### src/rtl/latch_bank_arbiter.sv
// latch_bank_arbiter
// Round-robin write controller sharing one bank of DEPTH level-sensitive
// latches between NREQ requesters. Each write runs a fixed sequence:
// setup (latch_d valid, enables low), OPEN_CYC cycles of one-hot latch_en,
// HOLD_CYC cycles with latch_d still stable, then a done pulse.
//
// Ports:
//   clk      in   clock, rising edge
//   rst      in   synchronous active-high reset
//   req      in   [NREQ]     per-requester write request (level)
//   wr_addr  in   [NREQ*AW]  requester i address at [i*AW +: AW]
//   wr_data  in   [NREQ*W]   requester i data at [i*W +: W]
//   gnt      out  [NREQ]     one-hot pulse, request accepted
//   done     out  [NREQ]     one-hot pulse, write complete
//   err      out             pulse with done when address >= DEPTH
//   latch_d  out  [W]        shared latch data
//   latch_en out  [DEPTH]    one-hot latch enables
//   busy     out             high whenever not idle
module latch_bank_arbiter #(
  parameter int unsigned NREQ     = 4,
  parameter int unsigned DEPTH    = 8,
  parameter int unsigned AW       = 3,
  parameter int unsigned W        = 8,
  parameter int unsigned OPEN_CYC = 2,
  parameter int unsigned HOLD_CYC = 1
) (
  input  logic                 clk,
  input  logic                 rst,
  input  logic [NREQ-1:0]      req,
  input  logic [NREQ*AW-1:0]   wr_addr,
  input  logic [NREQ*W-1:0]    wr_data,
  output logic [NREQ-1:0]      gnt,
  output logic [NREQ-1:0]      done,
  output logic                 err,
  output logic [W-1:0]         latch_d,
  output logic [DEPTH-1:0]     latch_en,
  output logic                 busy
);

  localparam int unsigned OW   = (NREQ > 1) ? $clog2(NREQ) : 1;
  localparam int unsigned CMAX = (OPEN_CYC > HOLD_CYC) ? OPEN_CYC : HOLD_CYC;
  localparam int unsigned CW   = (CMAX > 1) ? $clog2(CMAX) : 1;

  typedef enum logic [2:0] {
    S_IDLE  = 3'd0,
    S_SETUP = 3'd1,
    S_OPEN  = 3'd2,
    S_HOLD  = 3'd3,
    S_DONE  = 3'd4
  } state_t;

  state_t          r_state, w_state_nxt;
  logic [CW-1:0]   r_cnt, w_cnt_nxt;
  logic [OW-1:0]   r_owner;
  logic [AW-1:0]   r_addr;
  logic            r_bad;
  logic [OW-1:0]   r_ptr, w_ptr_nxt;

  logic [NREQ-1:0]  r_gnt, w_gnt_nxt;
  logic [NREQ-1:0]  r_done, w_done_nxt;
  logic             r_err, w_err_nxt;
  logic [W-1:0]     r_d, w_d_nxt;
  logic [DEPTH-1:0] r_en, w_en_nxt;
  logic             r_busy;
  logic             w_cap;

  logic             w_pick_vld;
  logic [OW-1:0]    w_pick;
  logic [OW:0]      w_sum;
  logic [AW-1:0]    w_pick_addr;
  logic [W-1:0]     w_pick_data;
  logic             w_pick_bad;
  logic [DEPTH-1:0] w_en_vec;

  // Round-robin pick: first requester at or above r_ptr, wrapping. Iterate
  // from the far end so the nearest candidate overwrites the others.
  always_comb begin : arb
    w_pick_vld = 1'b0;
    w_pick     = '0;
    w_sum      = '0;
    for (int i = int'(NREQ) - 1; i >= 0; i--) begin
      w_sum = {1'b0, r_ptr} + (OW+1)'(i);
      if (w_sum >= (OW+1)'(NREQ)) w_sum = w_sum - (OW+1)'(NREQ);
      if (req[w_sum[OW-1:0]]) begin
        w_pick_vld = 1'b1;
        w_pick     = w_sum[OW-1:0];
      end
    end
  end

  // Select the picked requester's address and data.
  always_comb begin : sel
    w_pick_addr = '0;
    w_pick_data = '0;
    for (int i = 0; i < int'(NREQ); i++) begin
      if (w_pick == OW'(i)) begin
        w_pick_addr = wr_addr[i*AW +: AW];
        w_pick_data = wr_data[i*W +: W];
      end
    end
  end

  assign w_pick_bad = (32'(w_pick_addr) >= 32'(DEPTH));
  // Out-of-range addresses never raise an enable bit.
  assign w_en_vec   = r_bad ? '0 : (DEPTH'(1) << r_addr);

  // Next state and next registered outputs.
  always_comb begin : fsm_nxt
    w_state_nxt = r_state;
    w_cnt_nxt   = r_cnt;
    w_ptr_nxt   = r_ptr;
    w_gnt_nxt   = '0;
    w_done_nxt  = '0;
    w_err_nxt   = 1'b0;
    w_en_nxt    = '0;
    w_d_nxt     = r_d;
    w_cap       = 1'b0;
    unique case (r_state)
      S_IDLE: begin
        if (w_pick_vld) begin
          w_state_nxt = S_SETUP;
          w_cap       = 1'b1;
          w_gnt_nxt   = NREQ'(1) << w_pick;
          w_d_nxt     = w_pick_data;
        end
      end
      S_SETUP: begin
        w_state_nxt = S_OPEN;
        w_cnt_nxt   = '0;
        w_en_nxt    = w_en_vec;
      end
      S_OPEN: begin
        if (r_cnt == CW'(OPEN_CYC - 1)) begin
          w_state_nxt = S_HOLD;
          w_cnt_nxt   = '0;
        end else begin
          w_cnt_nxt = r_cnt + CW'(1);
          w_en_nxt  = w_en_vec;
        end
      end
      S_HOLD: begin
        if (r_cnt == CW'(HOLD_CYC - 1)) begin
          w_state_nxt = S_DONE;
          w_cnt_nxt   = '0;
          w_done_nxt  = NREQ'(1) << r_owner;
          w_err_nxt   = r_bad;
        end else begin
          w_cnt_nxt = r_cnt + CW'(1);
        end
      end
      S_DONE: begin
        w_state_nxt = S_IDLE;
        w_ptr_nxt   = (r_owner == OW'(NREQ - 1)) ? '0 : (r_owner + OW'(1));
      end
      default: begin
        w_state_nxt = S_IDLE;
      end
    endcase
  end

  // State, transaction capture and output registers.
  always_ff @(posedge clk) begin
    if (rst) begin
      r_state <= S_IDLE;
      r_cnt   <= '0;
      r_ptr   <= '0;
      r_owner <= '0;
      r_addr  <= '0;
      r_bad   <= 1'b0;
      r_gnt   <= '0;
      r_done  <= '0;
      r_err   <= 1'b0;
      r_d     <= '0;
      r_en    <= '0;
      r_busy  <= 1'b0;
    end else begin
      r_state <= w_state_nxt;
      r_cnt   <= w_cnt_nxt;
      r_ptr   <= w_ptr_nxt;
      if (w_cap) begin
        r_owner <= w_pick;
        r_addr  <= w_pick_addr;
        r_bad   <= w_pick_bad;
      end
      r_gnt   <= w_gnt_nxt;
      r_done  <= w_done_nxt;
      r_err   <= w_err_nxt;
      r_d     <= w_d_nxt;
      r_en    <= w_en_nxt;
      r_busy  <= (w_state_nxt != S_IDLE);
    end
  end

  assign gnt      = r_gnt;
  assign done     = r_done;
  assign err      = r_err;
  assign latch_d  = r_d;
  assign latch_en = r_en;
  assign busy     = r_busy;

endmodule

### config.mk
export PLATFORM = ihp-sg13g2
export DESIGN_NAME = latch_bank_arbiter
export DESIGN_NICKNAME = d
export VERILOG_FILES = /design/src/rtl/latch_bank_arbiter.sv
export SDC_FILE = /design/constraint.sdc
export NUM_CORES = 1
export LEC_CHECK = 0
export ABC_AREA = 1
export BUFFER_PORTS_ARGS = -buffer_cell sg13g2_buf_2
export CORE_MARGIN = 20
export CORE_UTILIZATION = 42
export DETAILED_ROUTE_END_ITERATION = 7
export PLACE_DENSITY = 0.77
export RECOVER_POWER = 50
export SKIP_CTS_REPAIR_TIMING = 1
export SYNTH_ARGS = -nofsm -noshare
export SYNTH_HDL_FRONTEND = slang
export SYNTH_SLANG_ARGS = --single-unit
### constraint.sdc
create_clock -name clk -period 1.35 [get_ports clk]
set_input_delay 0.0675 -clock clk [delete_from_list [all_inputs] [get_ports clk]]
set_output_delay 0.0675 -clock clk [all_outputs]
set_load 0.01 [all_outputs]
### ihp-sg13g2_excerpts/config.mk
# From ihp-sg13g2/config.mk (excerpt)
# A value set with ?= is a default, which the design's own settings replace.
export DONT_USE_CELLS += \
sg13g2_lgcp_1 \
sg13g2_sighold \
sg13g2_slgcp_1 \
sg13g2_dfrbp_2
export IO_PLACER_V ?= Metal2
export IO_PLACER_H ?= Metal3
export CORE_MARGIN ?= 17.5
export PLACE_DENSITY ?= 0.65
export MIN_ROUTING_LAYER    ?= Metal2
export MAX_ROUTING_LAYER    ?= Metal5
### ihp-sg13g2_excerpts/tech.lef
# From ihp-sg13g2/lef/sg13g2_tech.lef (excerpt)
LAYER Metal2
  TYPE ROUTING ;
  DIRECTION VERTICAL ;
  PITCH 0.48 ;
  WIDTH 0.20 ;
END Metal2
LAYER Metal3
  TYPE ROUTING ;
  DIRECTION HORIZONTAL ;
  PITCH 0.42 ;
  WIDTH 0.20 ;
END Metal3
LAYER Metal4
  TYPE ROUTING ;
  DIRECTION VERTICAL ;
  PITCH 0.48 ;
  WIDTH 0.20 ;
END Metal4
LAYER Metal5
  TYPE ROUTING ;
  DIRECTION HORIZONTAL ;
  PITCH 0.42 ;
  WIDTH 0.20 ;
END Metal5
# From ihp-sg13g2/lef/sg13g2_stdcell.lef (excerpt)
SITE CoreSite
  CLASS CORE ;
  SIZE 0.48 BY 3.78 ;
END CoreSite
### ihp-sg13g2_excerpts/setRC.tcl
# From ihp-sg13g2/setRC.tcl (excerpt)
# kohm/um and pF/um, for estimates until the routed wires are extracted.
set_layer_rc -layer Metal2 -resistance 2.53519E-03 -capacitance 1.69121E-04
set_layer_rc -layer Metal3 -resistance 1.54329E-03 -capacitance 1.82832E-04
set_layer_rc -layer Metal4 -resistance 6.31424E-04 -capacitance 1.66454E-04
set_layer_rc -layer Metal5 -resistance 6.84051E-04 -capacitance 8.57431E-05
set_wire_rc -signal -resistance 2.07259E-03 -capacitance 1.73072E-04
set_wire_rc -clock -resistance 2.48603E-03 -capacitance 1.44812E-04
### ihp-sg13g2_excerpts/cells.lib
/* Parts of the Liberty data used for synthesis and timing (excerpt, values as in the source).
   Cells: for some kinds of gate, the type with the most total area after synthesis (run 1). It also
   covers part of the worst setup path after layout (run 1). Some of that path's arcs have their
   delay table, with only the index points near the path's slews and loads. The other tables are
   samples, cut to their first index points. Everything else is left out. */
/* ihp-sg13g2/lib/sg13g2_stdcell_typ_1p20V_25C.lib */
library (sg13g2_stdcell_typ_1p20V_25C) {
  delay_model : table_lookup;
  capacitive_load_unit (1,pf);
  leakage_power_unit : "1pW";
  time_unit : "1ns";
  voltage_unit : "1V";
  input_threshold_pct_fall : 50;
  input_threshold_pct_rise : 50;
  nom_temperature : 25;
  nom_voltage : 1.2;
  output_threshold_pct_fall : 50;
  output_threshold_pct_rise : 50;
  slew_lower_threshold_pct_fall : 20;
  slew_lower_threshold_pct_rise : 20;
  slew_upper_threshold_pct_fall : 80;
  slew_upper_threshold_pct_rise : 80;
  operating_conditions (sg13g2_stdcell_typ_1p20V_25C) {
    process : 1;
    temperature : 25;
    voltage : 1.2;
  }
  lu_table_template (TIMING_DELAY_7x7ds1) {
    variable_1 : input_net_transition;
    variable_2 : total_output_net_capacitance;
  }
  power_lut_template (passive_POWER_7x1ds1) {
    variable_1 : input_transition_time;
  }
  cell (sg13g2_a21oi_1) {
    area : 9.072;
    cell_leakage_power : 114.477;
    pin (Y) {
      direction : "output";
      function : "!((A1*A2)+B1)";
    }
    pin (A1) {
      direction : "input";
      capacitance : 0.00301392;
    }
    pin (A2) {
      direction : "input";
      capacitance : 0.00304949;
    }
    pin (B1) {
      direction : "input";
      capacitance : 0.00287829;
    }
  }
  cell (sg13g2_buf_8) {
    area : 23.5872;
    pin (X) {
      direction : "output";
      function : "A";
      timing () {
        related_pin : "A";
        timing_sense : positive_unate;
        timing_type : combinational;
        cell_rise (TIMING_DELAY_7x7ds1) {
          index_1 ("0.0186, 0.0966");
          index_2 ("0.001, 0.1872, 0.312");
          values ( \
            "0.0558704, 0.128711, 0.172578", \
            "0.0936785, 0.167695, 0.211413" \
          );
        }
      }
    }
    pin (A) {
      direction : "input";
      capacitance : 0.00856578;
    }
  }
  cell (sg13g2_dfrbpq_1) {
    area : 48.9888;
    cell_leakage_power : 510.516;
    pin (Q) {
      direction : "output";
      function : "IQ";
    }
    pin (CLK) {
      direction : "input";
      capacitance : 0.00276968;
      internal_power () {
        rise_power (passive_POWER_7x1ds1) {
          index_1 ("0.0186, 0.0966");
          values ( \
            "0.0110468, 0.0106605" \
          );
        }
      }
    }
    pin (D) {
      direction : "input";
      capacitance : 0.00141962;
    }
    pin (RESET_B) {
      direction : "input";
      capacitance : 0.00508666;
    }
    ff (IQ,IQN) {
      clear : "RESET_B'";
      clocked_on : "CLK";
      next_state : "D";
    }
  }
  cell (sg13g2_dfrbpq_2) {
    area : 50.8032;
    pin (Q) {
      direction : "output";
      function : "IQ";
      timing () {
        related_pin : "CLK";
        timing_sense : non_unate;
        timing_type : rising_edge;
        cell_rise (TIMING_DELAY_7x7ds1) {
          index_1 ("0.0186, 0.0966");
          index_2 ("0.001, 0.0468");
          values ( \
            "0.167479, 0.239245", \
            "0.205028, 0.276785" \
          );
        }
      }
    }
    pin (CLK) {
      direction : "input";
      capacitance : 0.00277906;
    }
    pin (D) {
      direction : "input";
      capacitance : 0.00142328;
    }
    pin (RESET_B) {
      direction : "input";
      capacitance : 0.00513072;
    }
    ff (IQ,IQN) {
      clear : "RESET_B'";
      clocked_on : "CLK";
      next_state : "D";
    }
  }
  cell (sg13g2_inv_8) {
    area : 18.144;
    pin (Y) {
      direction : "output";
      function : "!(A)";
      timing () {
        related_pin : "A";
        timing_sense : negative_unate;
        timing_type : combinational;
        cell_fall (TIMING_DELAY_7x7ds1) {
          index_1 ("0.0186, 0.0966");
          index_2 ("0.001, 0.1872, 0.312");
          values ( \
            "0.0159371, 0.0723144, 0.107146", \
            "0.0310848, 0.117886, 0.155919" \
          );
        }
      }
    }
    pin (A) {
      direction : "input";
      capacitance : 0.0224507;
    }
  }
  cell (sg13g2_nand3_1) {
    area : 9.072;
    cell_leakage_power : 87.1848;
    pin (Y) {
      direction : "output";
      function : "!(A*B*C)";
    }
    pin (A) {
      direction : "input";
      capacitance : 0.00287977;
    }
    pin (B) {
      direction : "input";
      capacitance : 0.00300949;
    }
    pin (C) {
      direction : "input";
      capacitance : 0.00297917;
    }
  }
  cell (sg13g2_nor2b_1) {
    area : 9.072;
    pin (Y) {
      direction : "output";
      function : "!(A+!B_N)";
      timing () {
        related_pin : "A";
        timing_sense : negative_unate;
        timing_type : combinational;
        cell_fall (TIMING_DELAY_7x7ds1) {
          index_1 ("0.0186, 0.0966, 0.174");
          index_2 ("0.001, 0.0234");
          values ( \
            "0.0218649, 0.0737125", \
            "0.0430792, 0.119788", \
            "0.0544813, 0.15415" \
          );
        }
      }
    }
    pin (A) {
      direction : "input";
      capacitance : 0.00292348;
    }
    pin (B_N) {
      direction : "input";
      capacitance : 0.00226593;
    }
  }
}
[Use of the excerpt's cells after synthesis (run 1)]
Cells by type
  dfrbpq_1: count 36, area 1763.6 sq um
  nand3_1: count 35, area 317.5 sq um
  a21oi_1: count 25, area 226.8 sq um
  nor2b_1: count 24, area 217.7 sq um
  inv_8: count 1, area 18.1 sq um
  other types (20): count 133, area 1115.9 sq um
  total: count 254, area 3659.6 sq um

[Cell delays on the worst setup path of the routed design (run 1)]
With extracted wires. A load is pins plus wire; the timer also models wire resistance, so a delay can differ from the table's value at that load.
Start of the path
  kind: flip-flop to flip-flop
  clock arrival at the launching flip-flop: 0.2287 ns
Arc by arc
  dfrbpq_2: arc CLK to Q, edge in and out rise to rise, wire delay to the input 0.0000 ns, input slew 0.0432 ns, fanout 1, load 0.0103 pF, cell delay 0.1939 ns, output arrival 0.4225 ns
  buf_8: arc A to X, edge in and out rise to rise, wire delay to the input 0.0001 ns, input slew 0.0352 ns, fanout 8, load 0.0591 pF, cell delay 0.0863 ns, output arrival 0.5090 ns
  inv_8: arc A to Y, edge in and out rise to fall, wire delay to the input 0.0008 ns, input slew 0.0416 ns, fanout 5, load 0.0262 pF, cell delay 0.0291 ns, output arrival 0.5389 ns
  nand2_1: arc A to Y, edge in and out fall to rise, wire delay to the input 0.0002 ns, input slew 0.0195 ns, fanout 1, load 0.0064 pF, cell delay 0.0384 ns, output arrival 0.5775 ns
  nand2_2: arc A to Y, edge in and out rise to fall, wire delay to the input 0.0000 ns, input slew 0.0407 ns, fanout 2, load 0.0091 pF, cell delay 0.0526 ns, output arrival 0.6301 ns
  nand2_1: arc B to Y, edge in and out fall to rise, wire delay to the input 0.0000 ns, input slew 0.0416 ns, fanout 2, load 0.0104 pF, cell delay 0.0629 ns, output arrival 0.6931 ns
  nor2_1: arc B to Y, edge in and out rise to fall, wire delay to the input 0.0000 ns, input slew 0.0586 ns, fanout 1, load 0.0067 pF, cell delay 0.0491 ns, output arrival 0.7422 ns
  nor2_2: arc B to Y, edge in and out fall to rise, wire delay to the input 0.0001 ns, input slew 0.0435 ns, fanout 2, load 0.0117 pF, cell delay 0.0723 ns, output arrival 0.8146 ns
  inv_1: arc A to Y, edge in and out rise to fall, wire delay to the input 0.0001 ns, input slew 0.0672 ns, fanout 1, load 0.0066 pF, cell delay 0.0492 ns, output arrival 0.8640 ns
  nor2_2: arc A to Y, edge in and out fall to rise, wire delay to the input 0.0000 ns, input slew 0.0344 ns, fanout 5, load 0.0381 pF, cell delay 0.1551 ns, output arrival 1.0191 ns
  nor2_2: arc B to Y, edge in and out rise to fall, wire delay to the input 0.0003 ns, input slew 0.1707 ns, fanout 5, load 0.0273 pF, cell delay 0.1188 ns, output arrival 1.1381 ns
  buf_1: arc A to X, edge in and out fall to fall, wire delay to the input 0.0004 ns, input slew 0.0796 ns, fanout 1, load 0.0036 pF, cell delay 0.0850 ns, output arrival 1.2235 ns
  a21oi_1: arc A1 to Y, edge in and out fall to rise, wire delay to the input 0.0000 ns, input slew 0.0234 ns, fanout 1, load 0.0066 pF, cell delay 0.0816 ns, output arrival 1.3051 ns
  nor2b_1: arc B_N to Y, edge in and out rise to rise, wire delay to the input 0.0001 ns, input slew 0.0837 ns, fanout 1, load 0.0070 pF, cell delay 0.1350 ns, output arrival 1.4402 ns
  nor2b_1: arc A to Y, edge in and out rise to fall, wire delay to the input 0.0001 ns, input slew 0.0808 ns, fanout 1, load 0.0022 pF, cell delay 0.0426 ns, output arrival 1.4829 ns
At the end point
  data arrival time: 1.4829 ns
  required time: 1.4662 ns
  path slack: -0.0167 ns

==> flow_summary.ini, run 1 <==
[route]
dr.pass1.iters = 4
vias_per_cell = 5.160
drt_iter0_drc = 101
ant_nets = 0
wl_per_cell_um = 21.08
drc = 0
via_count = 2033
wirelength_um = 8306

[cts]
cts_sinks = 36
clockBufferDepth = 2
insertion_delay_ns = 0.23
h-tree-depth = 3
clkTransAtPathRegs_ns = 0.04
ctsRootBufferMaster = buf_4
cts_tree = built
cts_buffers = 9

[floorplan]
dieHeight_um = 133.3
placementRows = 23
io_pins = 76
dieArea_um2 = 17780
die_w_um = 133.3
taps = 0
start_util_pct = 45.20
core_area_um2 = 8096

[logic_synthesis]
ys_ff_latch = 36
synth_top_area_cell = dfrbpq_1
synth_common_cells = dfrbpq_1, nand3_1, nand2_1
yosysSeqAreaShare_pct = 48.19
synth_most_common_cell = dfrbpq_1
synth.top_cell.area_share_pct = 48.19
yosys-top-cells-area = dfrbpq_1, nand3_1, a21oi_1, nand2_1, nor2b_1
yosysWarnings = 1
synth_cell_type_count = 25
syn-cell-area_um2 = 3660
avgSynthCellArea_um2 = 14.41
synth_cells = 254
synth_ff_type = dfrbpq_1

[timing]
period_needed_ns = 1.367
clock_skew_ns = 0.005309
drv_fanout = 0
hold_viol = 0
rsz0062_at_grt = true
setup_slack_ns = -0.01671
relSlewSlack_pct = 93.19
finalCritPeriodShare_pct = 101.2
worst_slew_pin_slew_ns = 0.1707
setup_viol = 4
fmax_ghz = 0.7317
final-max-slew-violation-count = 0

[place]
globalplace.congestion = 0.6006
port_buffers = 74
dp_hpwl_um = 6808
postPlaceCellArea_um2 = 4678

[critical_path]
worstPathRequired_ns = 1.47
cp_max_fo = 8
critPathCaptureType = register
r2r_setup_slack_ns = -0.02
rr_worst_depth = 14
path_class = register to register
cp-start-kind = register
reg2reg_from = r_ptr[0]
r2r_end = latch_d[6]
crit_arrival_ns = 1.48

[finish]
nNetsFinal = 442
drive_gt1_share_pct = 24.62
fin_area_um2 = 4941
synthToLayoutAreaGrowth_pct = 35.00
antenna_cells = 0

[power]
cellPowerDensity_nw_per_um2 = 570.1
ir_drop_uv = 5082
leakage_uw = 0.2205
total_power_uw = 2817

[worst_hold_path]
worstHoldPathType = primary input to register
holdCritStartpoint = rst
holdPathEnd = r_ptr[1]
hold_depth = 4

[global_routing]
grt_max_degree = 9
grt_pass1_wl_um = 12400
grt_usage_pct = 6.481
grt_pass1_vias = 2085
grt.overflow.total = 0
antenna_found_initial = 0

[job]
cap_viol_max_count = 0

[outcome]
status = complete, but fails checks
violations = setup timing
## area by class of cell
type | count | area, um^2
fillers | 447 | 3155
repair buffers | 104 | 956.2
tie cells | 37 | 268.5
flip-flops and latches | 36 | 1767
inverters | 27 | 159.7
multi-input cells | 177 | 1637
clock inverters | 4 | 21.77
clock buffers | 9 | 130.6
## where the power goes
| group | internal, uW | switching, uW |
|---|---|---|
| clock network | 253 | 250 |
| registers | 1600 | 47.7 |
| logic | 312 | 350 |
## metal layers
metal	part of all wire [%]	global-route usage, %	wire (um)	up-vias
Metal1	-	-	-	1115
Metal5	0	0	0	-
Metal4	2.9	0	241	0
Metal2	50	15.17	4135	865
Metal3	47	11.21	3929	53
## cells in the final DEF, fill, tap and decap left out, types with 2 or more instances in the layout
cell / n
buf_2: 57
buf_1: 41
tiehi: 36
nand3_1: 35
dfrbpq_1: 34
inv_1: 30
a21oi_1: 25
nand2_1: 23
nor2b_1: 23
nor2_1: 17
nand2_2: 10
nor4_1: 9
buf_4: 9
nor2_2: 7
o21ai_1: 6
nand4_1: 6
nor3_1: 6
buf_8: 6
nor2b_2: 3
nor3_2: 2
xor2_1: 2
dfrbpq_2: 2
## registers in the layout, summed over array words and instances (netlist names)
register  flops
latch_d       8
done          4
r_state       3
r_cnt         1
busy          1
gnt           4
latch_en      8
r_addr        3
r_ptr         2
r_owner       2
## kinds of logic after synthesis
logic type | Yosys count | synth area share [%]
other | 2 | 0.3966
XOR/XNOR | 3 | 1.190
AND/OR/NAND/NOR | 143 | 34.46
buffers and inverters | 39 | 8.081
AO/OA/AOI/OAI | 31 | 7.685
flip-flops | 36 | 48.19
## worst max-delay path: stages, from the launching register on
cell and delay [ns]:
dfrbpq_2 0.19, buf_8 0.09, inv_8 0.03, nand2_1 0.04, nand2_2 0.05, nand2_1 0.06
nor2_1 0.05, nor2_2 0.07, inv_1 0.05, nor2_2 0.16, nor2_2 0.12, buf_1 0.08
a21oi_1 0.08, nor2b_1 0.14, nor2b_1 0.04
## worst max-delay path by stage
stage	cells after the start	from	slack [ns]	endpoint
6_report	14	r_ptr[0]	-0.02	latch_d[6]
3_3_place_gp	14	r_ptr[0]	0.02	r_addr[0]
2_1_floorplan	13	r_ptr[0]	0.08	r_addr[2]
5_1_grt	14	r_ptr[0]	-0.11	latch_d[6]
4_1_cts	14	r_ptr[0]	-0.05	r_addr[0]
3_5_place_dp	14	r_ptr[0]	-0.03	r_addr[0]
## per-stage QoR
stage	TNS, ns	utilization (%)	instances	hold slack [ns]	worst slack, ns
2_1_floorplan	0	-	289	0.2348	0.08243
3_3_place_gp	0	57.78	375	0.2948	0.01974
3_5_place_dp	-0.1074	57.78	375	0.2959	-0.03422
4_1_cts	-0.2514	59.66	388	0.09745	-0.05214
5_1_grt	-1.079	61.03	394	0.1018	-0.1114
6_report	-0.03908	61.03	394	0.1074	-0.01671
(Power assumes the default switching activity.)
==> run 2, diff against run 1 <==
- CORE_UTILIZATION: 42 -> 25
- PLACE_DENSITY: 0.77 -> 0.52
==> flow_summary.ini, run 2 (synthesized netlist as in run 1, its figures left out) <==
[worst_hold_path]
worstHoldPathType = primary input to register

[outcome]
violations = setup timing
status = complete, but fails checks

[power]
cellPowerDensity_nw_per_um2 = 565.1
leakage_uw = 0.5726
ir_drop_uv = 20760

[critical_path]
path_class = register to register
cp_top_family = simple AND/OR/NAND/NOR gates
cp_max_fo = 8
critPathMaxStageDelay_ns = 0.19
cp_slowest_cell = dfrbpq_2
cp-start-kind = register
worstPathRequired_ns = 1.46
cp_cell_sequence = buf_8 -> inv_8 -> nor2_2 -> nor3_2 -> nor2_1 -> nand2_2 -> nand3_1 -> nand2_2 -> buf_2 -> nor2_2 -> buf_8 -> nand2_1 -> nand3_1 -> nor2b_2 -> nor2b_2
critical_path_buf_inv_count = 4
crit_arrival_ns = 1.50
critPathCaptureType = register

[global_routing]
grt_pass1_wl_um = 13240
use_metal4_pct = 0
grt.overflow.total = 0
grt_max_degree = 9
grt_usage_pct = 4.665
use_metal3_pct = 8.146
antenna_found_initial = 0
grt_pass1_vias = 2064
use_metal2_pct = 10.80
grt-busiest-layer = Metal2

[cts]
cts_buffers = 9
insertion_delay_ns = 0.23
clockBufferDepth = 2
h-tree-depth = 3
ctsRootBufferMaster = buf_4
cts_sinks = 36
cts_tree = built
clkTransAtPathRegs_ns = 0.04

[finish]
finalNonFillerCells = 407
post-route-util_pct = 36.25
synthToLayoutAreaGrowth_pct = 39.86
final_common_cell = buf_2
nNetsFinal = 455
antenna_cells = 0
fin_area_um2 = 5118
final_cell_mix = buf_2, buf_1, tiehi, nand3_1, dfrbpq_1
drive_gt1_share_pct = 28.01

[route]
ant_nets = 0
wl_per_cell_um = 22.49
drc = 0
dr.pass1.iters = 5
via_count = 2062
drt_iter0_drc = 83
vias_per_cell = 5.066
wirelength_um = 9154

[place]
postPlaceCellArea_um2 = 4719
port_buffers = 74
dp_cells = 381
place_ws_ns = -0.09741
dp_hpwl_um = 7150
globalplace.congestion = 0.5575

[timing]
finalCritPeriodShare_pct = 102.6
drv_fanout = 0
worst_slew_pin_slew_ns = 0.2005
final-max-slew-violation-count = 0
period_needed_ns = 1.385
setup_viol = 8
fmax_ghz = 0.7219
hold_ws_ns = 0.1051
setup_slack_ns = -0.03517
relSlewSlack_pct = 92.00
hold_viol = 0
clock_skew_ns = 0.007219
rsz0062_at_grt = true

[floorplan]
core_area_um2 = 14120
io_pins = 76
placementRows = 31
start_util_pct = 25.92
die_w_um = 161.0
dieArea_um2 = 25920
dieHeight_um = 161.0
taps = 0

[job]
cap_viol_max_count = 0
==> run 2: cell count changes in the layout (fill, tap and decap cells not counted), sizes merged <==
cell,before,now
buf,113,126
==> run 2: area by class of cell <==
| cell class | count | area (um^2) |
|---|---|---|
| Clock buffer | 9 | 130.6 |
| Clock inverter | 4 | 21.77 |
| Fill cell | 990 | 8999 |
| Inverter | 27 | 163.3 |
| Multi-Input combinational cell | 177 | 1680 |
| Sequential cell | 36 | 1767 |
| Tie cell | 37 | 268.5 |
| Timing Repair Buffer | 117 | 1087 |
==> run 2: metal layers <==
metal   routed length (um)  part of all wire, %
Metal4                 133                  1.5
Metal5                   0                    0
Metal2                4780                   52
Metal3                4240                   46
==> run 2: per-stage QoR <==
| stage | TNS, ns | power (uW) |
|---|---|---|
| after CTS | -1.071 | 2841 |
| final | -0.1899 | 2892 |
| after floorplan | 0 | 2052 |
| after detailed placement | -0.8486 | 2315 |
| after global routing | -1.443 | 3061 |
| after global placement | -0.3294 | 2305 |
==> run 2: tightest hold or removal path, stage by stage <==
cell and delay, ns:
buf_2 0.06, inv_1 0.08, o21ai_1 0.06, a21oi_1 0.03
==> run 2: where the power goes <==
part,switching [uW],internal (uW)
combinational,369,354
sequential,46.5,1600
clock,265,253
==> run 2: final timing paths <==
check / to / cells past startpoint / from / slack [ns]
setup / recovery: r_addr[2] / 15 / r_ptr[0] / -0.04
hold / removal: r_ptr[1] / 4 / rst / 0.11
setup reg to reg: r_addr[2] / 15 / r_ptr[0] / -0.04
hold reg to reg: latch_en[1] / 1 / r_addr[1] / 0.31
==> run 3, diff against run 2 <==
- ABC_AREA: 1 -> unset
- SKIP_LAST_GASP: unset -> 1
- TNS_END_PERCENT: unset -> 30
==> flow_summary.ini, run 3 <==
[timing]
worst_slew_pin_slew_ns = 0.3454
setup_tns_ns = 0
clock_skew_ns = 0.005429
final-max-slew-violation-count = 0
drv_fanout = 0
hold_viol = 0
hold_ws_ns = 0.08661
fmax_ghz = 0.7740
setup_viol = 0
period_needed_ns = 1.292
finalCritPeriodShare_pct = 95.71
relSlewSlack_pct = 86.23
rsz0062_at_grt = false

[worst_hold_path]
hold_depth = 3
worstHoldPathType = primary input to register
holdCritStartpoint = wr_data[31]
holdPathEnd = latch_d[7]

[cts]
clockBufferDepth = 2
h-tree-depth = 3
cts_sinks = 36
ctsRootBufferMaster = buf_4
clkTransAtPathRegs_ns = 0.04
cts_tree = built
cts_buffers = 9
insertion_delay_ns = 0.23

[power]
switching_share_pct = 21.20
p_clk_share_pct = 20.3
total_power_uw = 2524
power.switching_uw = 535.2
seqPwrFrac_pct = 63.5
ir_drop_uv = 8868
cellPowerDensity_nw_per_um2 = 548.8
leakage_uw = 0.6011
comb_power_share_pct = 16.1
p_int_uw = 1988

[finish]
antenna_cells = 0
synthToLayoutAreaGrowth_pct = 25.56
nNetsFinal = 396
final_common_cell = buf_2
finalNonFillerCells = 348
final_cell_mix = buf_2, buf_1, dfrbpq_1, tiehi, o21ai_1
drive_gt1_share_pct = 18.10
nFillCells = 993

[critical_path]
path_class = register to register
cp_top_family = compound AO/OA/AOI/OAI gates
cp_cell_sequence = inv_1 -> a221oi_1 -> buf_1 -> o21ai_1 -> a21o_1 -> a21oi_1
reg2reg_from = r_ptr[0]
cp_slowest_cell = a221oi_1
critPathMaxStageDelay_ns = 0.34
worstPathRequired_ns = 1.46
cp_max_fo = 7
crit_arrival_ns = 1.40
rr_worst_depth = 6
critical_path_buf_inv_count = 2
cp.depth = 6
r2r_end = latch_d[3]
critPathCaptureType = register
cp-start-kind = register
r2r_setup_slack_ns = 0.06

[logic_synthesis]
yosysSeqAreaShare_pct = 48.14
synth_top_area_cell = dfrbpq_1
yosysWarnings = 1
ys_ff_latch = 36
synth.top_cell.area_share_pct = 48.14
syn-cell-area_um2 = 3663
yosys-top-cells-area = dfrbpq_1, a221oi_1, o21ai_1, a21o_1, a21oi_1
synth_cell_type_count = 30
synth_common_cells = dfrbpq_1, o21ai_1, a221oi_1
synth_ff_type = dfrbpq_1
synth_cells = 218
avgSynthCellArea_um2 = 16.80
synth_most_common_cell = dfrbpq_1

[route]
drt_iter0_drc = 93
via_count = 1906
drc = 0
vias_per_cell = 5.477
wirelength_um = 9242
wl_per_cell_um = 26.56
ant_nets = 0
dr.pass1.iters = 4

[global_routing]
grt_pass1_vias = 2049
antenna_found_initial = 0
grt.overflow.total = 0
grt_max_degree = 9
grt_pass1_wl_um = 13530
grt_usage_pct = 4.863

[floorplan]
start_util_pct = 25.95
placementRows = 31
core_area_um2 = 14120
die_w_um = 161.1
io_pins = 76
taps = 0
dieHeight_um = 161.1
dieArea_um2 = 25940

[place]
dp_cells = 334
dp_hpwl_um = 7524
globalplace.congestion = 0.5813
port_buffers = 74

[job]
cap_viol_max_count = 0

[outcome]
status = complete, no violations
[run 3: through the flow]
stage	cell area [um^2]	utilization (%)	setup WS, ns
detailed placement	4476	31.71	0.1152
finish	4600	32.58	0.05794
global route	4600	32.58	0.006911
CTS	4629	32.79	0.09723
global placement	4476	31.71	0.1467
floorplan	3917	-	0.2951
[run 3: kinds of logic (layout without fill, tap and decap cells)]
group	after synthesis	after routing	synth area share (%)
simple gates	79	79	18.92
flops	36	36	48.14
other cells	2	37	0.3962
buf+inv	25	120	9.064
compound gates	73	73	22.19
mux	1	1	0.4953
xor+xnor	2	2	0.7925
[run 3: layer usage]
layer,GRT usage (%),vias to the layer above,wire length [um]
Metal4,0,0,181
Metal1,-,1033,-
Metal5,0,-,0
Metal2,11.22,839,4528
Metal3,8.521,34,4532
[run 3: how the worst max path moves through the flow]
stage / startpoint / to / slack, ns
2_1_floorplan: r_ptr[1] / r_addr[1] / 0.30
3_3_place_gp: r_ptr[0] / latch_d[4] / 0.15
3_5_place_dp: r_ptr[0] / latch_d[4] / 0.12
4_1_cts: r_ptr[0] / latch_d[4] / 0.1
5_1_grt: r_ptr[0] / latch_d[1] / 0.007
6_report: r_ptr[0] / latch_d[3] / 0.06
[run 3: power by group through the flow]
stage                     Sequential [uW]  Combinational, uW  Clock (uW)
after floorplan                      1630                275           0
after global placement               1620                418           0
after detailed placement             1620                417           0
after CTS                            1600                420         539
after global routing                 1610                459         583
final                                1600                408         513
[run 3: worst min-delay path, stage by stage]
cell      delay [ns]
buf_2           0.05
a221oi_1        0.06
a21oi_1         0.07
[run 3: area by class of cell]
cell class / instances / area, um^2 / share of cell area, %
multi-input combinational: 155 / 1553 / 33.77
clock inverter: 4 / 21.77 / 0.4734
timing repair buffer: 97 / 807.4 / 17.55
tie: 37 / 268.5 / 5.838
sequential: 36 / 1764 / 38.34
inverter: 10 / 54.43 / 1.183
clock buffer: 9 / 130.6 / 2.840
